## src/rtl/usr_shift_sequencer_if.sv

```systemverilog
// Command, response and shift-register control bundle for usr_shift_sequencer.
// master is the sequencer's view; slave is the command source, consumer and register side.
interface usr_shift_sequencer_if;
    logic       cmd_valid;
    logic       cmd_ready;
    logic [1:0] cmd_op;
    logic [3:0] cmd_data;
    logic [2:0] cmd_count;
    logic       cmd_fill;

    logic [1:0] usr_select;
    logic [3:0] usr_parallel_in;
    logic       usr_shift_right;
    logic       usr_shift_left;
    logic [3:0] usr_data_out;

    logic       rsp_valid;
    logic       rsp_ready;
    logic [3:0] rsp_data;

    modport master (
        input  cmd_valid, cmd_op, cmd_data, cmd_count, cmd_fill,
        output cmd_ready,
        output usr_select, usr_parallel_in, usr_shift_right, usr_shift_left,
        input  usr_data_out,
        output rsp_valid, rsp_data,
        input  rsp_ready
    );

    modport slave (
        output cmd_valid, cmd_op, cmd_data, cmd_count, cmd_fill,
        input  cmd_ready,
        input  usr_select, usr_parallel_in, usr_shift_right, usr_shift_left,
        output usr_data_out,
        input  rsp_valid, rsp_data,
        output rsp_ready
    );
endinterface

```

## src/rtl/usr_shift_sequencer.sv

```systemverilog
// Sequences one shift/rotate command onto a 4-bit universal shift register:
// parallel load, N shift steps, then hands the register contents back as a response.
module usr_shift_sequencer (
    input  logic                  clk,
    input  logic                  reset,
    usr_shift_sequencer_if.master bus
);
    typedef enum logic [1:0] {IDLE, LOAD, SHIFT, DONE} state_t;

    typedef enum logic [1:0] {
        OP_SHR = 2'b00,
        OP_SHL = 2'b01,
        OP_ROR = 2'b10,
        OP_ROL = 2'b11
    } op_t;

    localparam logic [1:0] SEL_HOLD  = 2'b00;
    localparam logic [1:0] SEL_RIGHT = 2'b01;
    localparam logic [1:0] SEL_LEFT  = 2'b10;
    localparam logic [1:0] SEL_LOAD  = 2'b11;

    state_t     state_q, state_d;
    op_t        op_q;
    logic [3:0] data_q;
    logic [2:0] count_q;
    logic       fill_q;
    logic [2:0] remaining_q;
    logic       accept;

    assign accept = bus.cmd_valid && bus.cmd_ready;

    always_ff @(posedge clk) begin
        // NOTE: state is updated with <= so every register samples the pre-edge values of its peers.
        if (reset) begin
            state_q     <= IDLE;
            remaining_q <= '0;
            op_q        <= OP_SHR;
            data_q      <= '0;
            count_q     <= '0;
            fill_q      <= 1'b0;
        end else begin
            state_q <= state_d;
            if (accept) begin
                op_q    <= op_t'(bus.cmd_op);
                data_q  <= bus.cmd_data;
                count_q <= bus.cmd_count;
                fill_q  <= bus.cmd_fill;
            end
            if (state_q == LOAD) begin
                remaining_q <= count_q;
            end else if (state_q == SHIFT) begin
                remaining_q <= remaining_q - 3'd1;
            end
        end
    end

    // Every output is forced low while reset is asserted, independent of the state register.
    always_comb begin
        // NOTE: defaults first so no path through the case leaves a signal unassigned (no latches).
        state_d             = state_q;
        bus.cmd_ready       = 1'b0;
        bus.usr_select      = SEL_HOLD;
        bus.usr_parallel_in = '0;
        bus.usr_shift_right = 1'b0;
        bus.usr_shift_left  = 1'b0;
        bus.rsp_valid       = 1'b0;
        bus.rsp_data        = '0;

        if (!reset) begin
            case (state_q)
                IDLE: begin
                    bus.cmd_ready = 1'b1;
                    if (bus.cmd_valid) state_d = LOAD;
                end
                LOAD: begin
                    bus.usr_select      = SEL_LOAD;
                    bus.usr_parallel_in = data_q;
                    state_d             = (count_q != 3'd0) ? SHIFT : DONE;
                end
                SHIFT: begin
                    // Rotates feed the bit falling off one end straight back into the other.
                    case (op_q)
                        OP_SHR: begin
                            bus.usr_select      = SEL_RIGHT;
                            bus.usr_shift_right = fill_q;
                        end
                        OP_SHL: begin
                            bus.usr_select     = SEL_LEFT;
                            bus.usr_shift_left = fill_q;
                        end
                        OP_ROR: begin
                            bus.usr_select      = SEL_RIGHT;
                            bus.usr_shift_right = bus.usr_data_out[0];
                        end
                        OP_ROL: begin
                            bus.usr_select     = SEL_LEFT;
                            bus.usr_shift_left = bus.usr_data_out[3];
                        end
                        default: ;
                    endcase
                    if (remaining_q == 3'd1) state_d = DONE;
                end
                DONE: begin
                    bus.rsp_valid = 1'b1;
                    bus.rsp_data  = bus.usr_data_out;
                    if (bus.rsp_ready) state_d = IDLE;
                end
                default: state_d = IDLE;
            endcase
        end
    end
endmodule

```

## src/flat_wrapper.sv

```systemverilog
// flat-port wrapper written by rule: the top's interface ports become plain ports
module usr_shift_sequencer_flat 
  (clk, reset, bus_cmd_valid, bus_cmd_op, bus_cmd_data, bus_cmd_count, bus_cmd_fill, bus_cmd_ready, bus_usr_select, bus_usr_parallel_in, bus_usr_shift_right, bus_usr_shift_left, bus_usr_data_out, bus_rsp_valid, bus_rsp_data, bus_rsp_ready);
  usr_shift_sequencer_if bus_i ();
  input  logic clk;
  input  logic reset;
  input wire logic [$bits(bus_i.cmd_valid)-1:0] bus_cmd_valid;
  input wire logic [$bits(bus_i.cmd_op)-1:0] bus_cmd_op;
  input wire logic [$bits(bus_i.cmd_data)-1:0] bus_cmd_data;
  input wire logic [$bits(bus_i.cmd_count)-1:0] bus_cmd_count;
  input wire logic [$bits(bus_i.cmd_fill)-1:0] bus_cmd_fill;
  output wire logic [$bits(bus_i.cmd_ready)-1:0] bus_cmd_ready;
  output wire logic [$bits(bus_i.usr_select)-1:0] bus_usr_select;
  output wire logic [$bits(bus_i.usr_parallel_in)-1:0] bus_usr_parallel_in;
  output wire logic [$bits(bus_i.usr_shift_right)-1:0] bus_usr_shift_right;
  output wire logic [$bits(bus_i.usr_shift_left)-1:0] bus_usr_shift_left;
  input wire logic [$bits(bus_i.usr_data_out)-1:0] bus_usr_data_out;
  output wire logic [$bits(bus_i.rsp_valid)-1:0] bus_rsp_valid;
  output wire logic [$bits(bus_i.rsp_data)-1:0] bus_rsp_data;
  input wire logic [$bits(bus_i.rsp_ready)-1:0] bus_rsp_ready;
  assign bus_i.cmd_valid = bus_cmd_valid;
  assign bus_i.cmd_op = bus_cmd_op;
  assign bus_i.cmd_data = bus_cmd_data;
  assign bus_i.cmd_count = bus_cmd_count;
  assign bus_i.cmd_fill = bus_cmd_fill;
  assign bus_cmd_ready = bus_i.cmd_ready;
  assign bus_usr_select = bus_i.usr_select;
  assign bus_usr_parallel_in = bus_i.usr_parallel_in;
  assign bus_usr_shift_right = bus_i.usr_shift_right;
  assign bus_usr_shift_left = bus_i.usr_shift_left;
  assign bus_i.usr_data_out = bus_usr_data_out;
  assign bus_rsp_valid = bus_i.rsp_valid;
  assign bus_rsp_data = bus_i.rsp_data;
  assign bus_i.rsp_ready = bus_rsp_ready;
  usr_shift_sequencer u_core (.clk(clk), .reset(reset), .bus(bus_i));
endmodule
```

## config.mk

```make
export PLATFORM = asap7
export DESIGN_NAME = usr_shift_sequencer_flat
export DESIGN_NICKNAME = d
export VERILOG_FILES = /design/src/rtl/usr_shift_sequencer_if.sv /design/src/rtl/usr_shift_sequencer.sv /design/src/flat_wrapper.sv
export SDC_FILE = /design/constraint.sdc
export NUM_CORES = 1
export LEC_CHECK = 0
export BUFFER_PORTS_ARGS = -buffer_cell BUFx2_ASAP7_75t_R
export CELL_PAD_IN_SITES_DETAIL_PLACEMENT = 1
export CELL_PAD_IN_SITES_GLOBAL_PLACEMENT = 1
export CORE_MARGIN = 1
export CORE_UTILIZATION = 35
export CORNER = BC
export DETAILED_ROUTE_END_ITERATION = 10
export PLACE_DENSITY_LB_ADDON = 0.1
export SYNTH_ARGS = -nofsm -noshare
export SYNTH_HDL_FRONTEND = slang
export SYNTH_SLANG_ARGS = --single-unit
```

## constraint.sdc

```tcl
# times in ps, capacitances in fF
create_clock -name clk -period 210 [get_ports clk]
set_clock_uncertainty 20 [all_clocks]
set_input_delay 42 -clock clk [delete_from_list [all_inputs] [get_ports clk]]
set_output_delay 42 -clock clk [all_outputs]
set_load 1 [all_outputs]
```

==> impl_metrics.yaml, run 1 <==
setup_path:
  slowest_stage: "DFFHQNx2"
  critPathRequiredTime_ps: 148
  arrival_ps: 150
  critical_path.cell_chain: "INVx2 > AND2x4 > AO21x1 > AND2x2 > BUFx3"
  cp_max_fo: 5
  reg2reg_depth: 6
  cp_slowest_stage_delay_ps: 52
  path_buf_inv: 2
  critPathTopFamily: "flip-flops"
  r2r_end: "u_core.data_q[3]$_SDFFE_PP0P_"
  reg2reg_slack_ps: 28
  cp-start-kind: "flip-flop"
  worst-setup-path-type: "reg -> out"
  cp-end-kind: "output pin"
  r2r_start: "u_core.state_q[1]$_SDFFE_PP0P_"
finish:
  final_nets: 165
  fillCellCount: 254
  regArea_sq_um: 4.389
  syn_to_final_growth_pct: 39.67
  antenna_cells: 0
  fin_area_sq_um: 17.35
  drive_gt1_share_pct: 58.90
  final_cell_mix: "30 x BUFx2, 14 x DFFHQNx1, 12 x AND2x2, 12 x BUFx3, 11 x AND3x1"
  fin_util_pct: 51.99
  layout.cells.most_common: "BUFx2"
  multi_input_area_sq_um: 7.217
power:
  power_density_nw_per_um2: 21830
  p_seq_share_pct: 40.2
  p_comb_share_pct: 43.8
  switching_share_pct: 30.96
  p_int_uw: 261.5
  ir_worst_vdd_mv: 10.55
  leakage_nw: 11.72
  power_frac_clock_pct: 16.0
  p_switching_uw: 117.3
timing:
  drv_slew: 0
  setup_ws_ps: -1.674
  rsz0062_at_grt: "yes"
  max_clock_freq_mhz: 4724
  setup_violations: 6
  tightestPinTransition_ps: 41.34
  hold_violations: 0
  period_minus_slack_ps: 211.7
  period_share_pct: 100.8
  hold_ws_ps: 1.230
  slew_headroom_pct: 87.08
clock_tree:
  cts_tree: "built"
  h-tree-depth: 1
  cts_num_sinks: 15
  clockRootBuffer: "BUFx2"
  clkSlewWorstSetupHoldPaths_ps: 20
  clockBufferDepth: 2
  clock_latency_ps: 31
  cts_buffers: 3
status:
  status: "complete, but fails checks"
  violations: "negative setup slack"
floorplanning:
  die_area_sq_um: 63.31
  io_pins: 32
  initial_core_util_pct: 37.22
  fp.dieH_um: 7.957
  num_rows: 21
  die_w_um: 7.957
  core_area_sq_um: 33.37
synthesis:
  yosysWarnings: 1
  ys_seq_elements: 15
  synth.distinct_cells: 21
  netlist_area_sq_um: 12.42
  postSynthCellCount: 105
  syn_avg_cell_area_sq_um: 0.1183
  seq_area_frac_synth_pct: 35.21
  synth_nets: 123
min_path:
  hp-start: "bus_cmd_data[3]"
  worstHoldPathType: "in -> reg"
  whs_endpoint: "u_core.data_q[3]$_SDFFE_PP0P_"
  hold_path_depth: 2
routing:
  routed_via_density: 5.527
  wl_m3_um: 123
  wl_m2_um: 108
  vias: 1039
  wl_m4_um: 25
  drcViolationCount: 0
  ant_nets: 0
  drt-initial-drc-count: 8
  post_drt_wl_per_cell_um: 1.452
  routed.top_layer: "M5"
  wl_um: 273
  dr.pass1.iters: 2
global_routing:
  grt_use_total_pct: 5.628
  grt_max_degree: 14
  grt_pass1_wl_um: 438
  overflow: 0
  grt_pass1_vias: 1062
placement:
  io_buffers: 31
  gp_congestion: 0.4856
  placed_area_sq_um: 15.95
  place_hpwl_um: 210.7
run:
  maxCapViolations: 0
Yosys cell counts:
library cell,count,area (sq um)
INVx1,12,0.5249
BUFx6f,1,0.1458
BUFx3,2,0.1750
DFFHQNx1,15,4.374
OR2x2,1,0.08748
AO21x2,4,0.4082
AND4x1,1,0.1021
AO21x1,9,0.7873
AOI21x1,2,0.2333
XNOR2x2,2,0.3208
OR4x1,2,0.2041
BUFx2,3,0.2187
OR3x2,1,0.1021
AND3x1,12,1.050
AND2x2,14,1.225
OAI21x1,3,0.3499
OA21x2,9,0.9185
NAND2x2,1,0.1458
NOR2x1,5,0.4374
NAND2x1,3,0.2624
OA211x2,3,0.3499
through the flow:
stage / power (mW) / worst slack, ps / TNS (ps) / std cells
6_report: 0.3788 / -1.674 / -6.152 / 188
5_1_grt: 0.3913 / -5.890 / -44.86 / 188
4_1_cts: 0.3749 / -1.853 / -8.571 / 187
3_5_place_dp: 0.3029 / 22.36 / 0 / 178
3_3_place_gp: 0.3016 / 23.02 / 0 / 178
2_1_floorplan: 0.2747 / 20.36 / 0 / 105
flip-flops by register name, summed over array words and instances (netlist names):
signal              cells
u_core.op_q             2
u_core.data_q           4
u_core.fill_q           1
u_core.count_q          3
u_core.remaining_q      3
u_core.state_q          2
worst register-to-register path: cells and delay by family, from the launching register on:
family	cells	stage delay, ps
AO/OA/AOI/OAI	1	15
buffers and inverters	2	30
flip-flops	1	46
AND/OR/NAND/NOR	3	72
final cells by class:
cell class                 instances  area share [%]
tap                               42           7.059
timing repair buffer              43           21.18
sequential                        15           25.29
multi-input combinational         72           41.60
clock buffer                       4           1.681
inverter                          12           3.193
timing repair:
action,CTS,global route
hold buffers,0,1
pin swaps,1,4
hold endpoints to repair,0,1
endpoints found under the setup margin,10,11
resized for setup,9,11
setup buffers,5,0
layer usage:
layer,up-vias,global-route usage (%)
M1,430,-
M2,538,11.35
M3,50,11.13
M4,21,2.869
M5,0,2.266
M6,0,0
M7,-,0
worst max path at each step:
stage	end	start	cells past startpoint
final	bus_usr_select[1]	u_core.state_q[0]$_SDFFE_PP0P_	5
after global routing	bus_rsp_data[0]	u_core.state_q[0]$_SDFFE_PP0P_	4
after CTS	bus_usr_select[1]	u_core.state_q[1]$_SDFFE_PP0P_	5
after detailed placement	bus_usr_parallel_in[2]	reset	5
after global placement	bus_usr_parallel_in[1]	reset	5
after floorplan	bus_rsp_data[0]	u_core.state_q[0]$_SDFFE_PP0P_	4
cell families after synthesis:
| family | after synthesis | share of synthesized area, % |
|---|---|---|
| flip-flops | 15 | 35.21 |
| AND/OR/NAND/NOR | 40 | 29.11 |
| buffers and inverters | 18 | 8.568 |
| XOR/XNOR | 2 | 2.582 |
| AO/OA/AOI/OAI | 30 | 24.53 |
power groups by stage:
stage | logic, mW | clock network (mW) | registers [mW]
CTS | 0.161 | 0.0614 | 0.153
finish | 0.166 | 0.0605 | 0.152
floorplan | 0.119 | 0 | 0.156
global route | 0.173 | 0.0648 | 0.154
global placement | 0.146 | 0 | 0.156
detailed placement | 0.147 | 0 | 0.156
Note: power is estimated with default switching activity, not from simulation.
==> run 2: changes to the inputs <==
--- a/config.mk
+++ b/config.mk
@@ -8,11 +8,13 @@
 export BUFFER_PORTS_ARGS = -buffer_cell BUFx2_ASAP7_75t_R
 export CELL_PAD_IN_SITES_DETAIL_PLACEMENT = 1
 export CELL_PAD_IN_SITES_GLOBAL_PLACEMENT = 1
+export CORE_ASPECT_RATIO = 1.2
 export CORE_MARGIN = 1
 export CORE_UTILIZATION = 35
 export CORNER = BC
 export DETAILED_ROUTE_END_ITERATION = 10
 export PLACE_DENSITY_LB_ADDON = 0.1
+export SETUP_SLACK_MARGIN = 20.0
 export SYNTH_ARGS = -nofsm -noshare
 export SYNTH_HDL_FRONTEND = slang
 export SYNTH_SLANG_ARGS = --single-unit
==> constraint.sdc (replaced) <==
# times in ps, capacitances in fF
create_clock -name clk -period 260 [get_ports clk]
set_clock_uncertainty 20 [all_clocks]
set_input_delay 52 -clock clk [delete_from_list [all_inputs] [get_ports clk]]
set_output_delay 52 -clock clk [all_outputs]
set_load 1 [all_outputs]
==> run 2 against run 1 <==
Compared with the run above: via count shrank 4.3%; the flow now finishes without violations; routed wire length shrank 0.37%; combinational power shrank 31%; worst hold slack gained 10 ps; die area grew 0.16%; count of clock-buffer cells in the layout is the same; first-iteration DRC count grew to 4.3 times the previous value; flip-flop and latch count is the same; setup slack gained 27 ps; global-route usage shrank 0.074 points; core utilization shrank 4.1 points; power shrank 24%.
==> impl_metrics.yaml, run 2 (same netlist as run 1, synthesis figures left out) <==
global_routing:
  grt_use_total_pct: 5.554
  grt.busiest_layer: "M3"
  grt_pass1_wl_um: 453
  grt_pass1_vias: 1080
  overflow: 0
  grt_max_degree: 14
  use_m2_pct: 10.23
  grt_use_m3_pct: 12.23
  use_m4_pct: 1.960
power:
  leakage_nw: 9.988
  p_switching_uw: 91.00
  p_comb_share_pct: 40.3
  ir_worst_vdd_mv: 5.691
  p_int_uw: 195.2
  switching_share_pct: 31.80
  p_total_uw: 286.2
  power_frac_clock_pct: 17.4
  power_density_nw_per_um2: 17830
  p_seq_share_pct: 42.3
routing:
  drcViolationCount: 0
  post_drt_wl_per_cell_um: 1.486
  ant_nets: 0
  vias: 994
  routed_via_density: 5.432
  drt-initial-drc-count: 34
  dr.pass1.iters: 3
  wl_um: 272
clock_tree:
  clock_latency_ps: 32
  cts_setup_buffers: 0
  cts_resized: 0
  cts_tree: "built"
  cts_num_sinks: 15
  ctsHoldBuffers: 0
  h-tree-depth: 1
  clockBufferDepth: 2
  clockRootBuffer: "BUFx2"
  clkSlewWorstSetupHoldPaths_ps: 20
  cts_buffers: 3
finish:
  fin_util_pct: 47.87
  final_cell_mix: "35 x BUFx2, 15 x DFFHQNx1, 14 x AND2x2"
  layout_top_registers: "u_core.data_q x4, u_core.count_q x3, u_core.remaining_q x3"
  regArea_sq_um: 4.374
  largest_reg_flops: 4
  antenna_cells: 0
  syn_to_final_growth_pct: 29.23
  layout.cells.most_common: "BUFx2"
  fillCellCount: 266
  top_register: "u_core.data_q"
  multi_input_area_sq_um: 6.984
  final_nets: 156
  drive_gt1_share_pct: 54.01
  fin_area_sq_um: 16.05
  fin_cells: 183
setup_path:
  r2r_end: "u_core.count_q[2]$_SDFFE_PP0P_"
  cp-start-kind: "flip-flop"
  arrival_ps: 163
  critPathRequiredTime_ps: 188
  reg2reg_slack_ps: 79
  cp_max_fo: 12
  r2r_start: "u_core.state_q[1]$_SDFFE_PP0P_"
  cp-end-kind: "output pin"
  worst-setup-path-type: "reg -> out"
  reg2reg_depth: 5
min_path:
  worstHoldPathType: "in -> reg"
  whs_endpoint: "u_core.data_q[3]$_SDFFE_PP0P_"
  hp-start: "bus_cmd_data[3]"
  hold_path_depth: 2
timing:
  setup_violations: 0
  slew_headroom_pct: 86.85
  tightestPinTransition_ps: 42.08
  fin_tns_setup_ps: 0
  max_clock_freq_mhz: 4254
  drv_slew: 0
  rsz0062_at_grt: "no"
  period_share_pct: 90.42
  period_minus_slack_ps: 235.1
  hold_violations: 0
placement:
  placed_area_sq_um: 15.75
  dp.cells: 179
  gp_congestion: 0.5021
  io_buffers: 31
  place_hpwl_um: 224
floorplanning:
  die_w_um: 7.438
  core_area_sq_um: 33.53
  num_rows: 23
  die_area_sq_um: 63.42
  initial_core_util_pct: 37.04
  io_pins: 32
  fp.dieH_um: 8.526
run:
  maxCapViolations: 0
status:
  status: "completed"
[run 2: cell types whose count changed in the layout (fill, tap and decap cells not counted), sizes merged]
cell  before  now
BUF       47   38
[run 2: how the worst max path moves through the flow]
stage	startpoint	to	cells after the start	slack, ps
after floorplan	u_core.state_q[0]$_SDFFE_PP0P_	bus_rsp_data[0]	4	60
after global placement	reset	bus_rsp_data[1]	5	38
after detailed placement	reset	bus_rsp_data[0]	5	36
after CTS	u_core.state_q[1]$_SDFFE_PP0P_	bus_rsp_data[0]	4	24
after global routing	u_core.state_q[1]$_SDFFE_PP0P_	bus_usr_select[1]	5	21
final	u_core.state_q[1]$_SDFFE_PP0P_	bus_usr_select[1]	5	25
[run 2: layout make-up]
cell class              instances  share of cell area, %
clock buffers                   4                  1.817
inverters                      12                  3.361
multi-input cells              72                  43.51
flip-flops and latches         15                  27.25
well taps                      46                  8.356
repair buffers                 34                  15.71
[run 2: metrics by stage]
step                setup slack [ps]  hold WS [ps]
finish                         24.91         11.28
global route                   21.41         10.65
CTS                            24.06         10.54
detailed placement             36.40         25.95
global placement               38.49         25.51
floorplan                      60.36         24.13
[run 2: worst max-delay path, stage by stage (launching register included)]
cell and delay [ps]:
DFFHQNx1 43, BUFx3 25, AND2x2 21, AO21x1 15, AND2x2 13, BUFx2 13
[run 2: power by group through the flow]
stage	Combinational (mW)	Sequential [mW]	Clock, mW
finish	0.115	0.121	0.0499
global placement	0.115	0.124	0
detailed placement	0.116	0.124	0
global route	0.121	0.122	0.0524
floorplan	0.0962	0.126	0
CTS	0.116	0.121	0.0512
[run 2: per-layer routing]
metal / routed length (um) / part of all wire, %
M6: 0 / 0
M3: 134 / 49
M7: 0 / 0
M5: 24 / 8.8
M4: 18 / 6.6
M2: 95 / 35
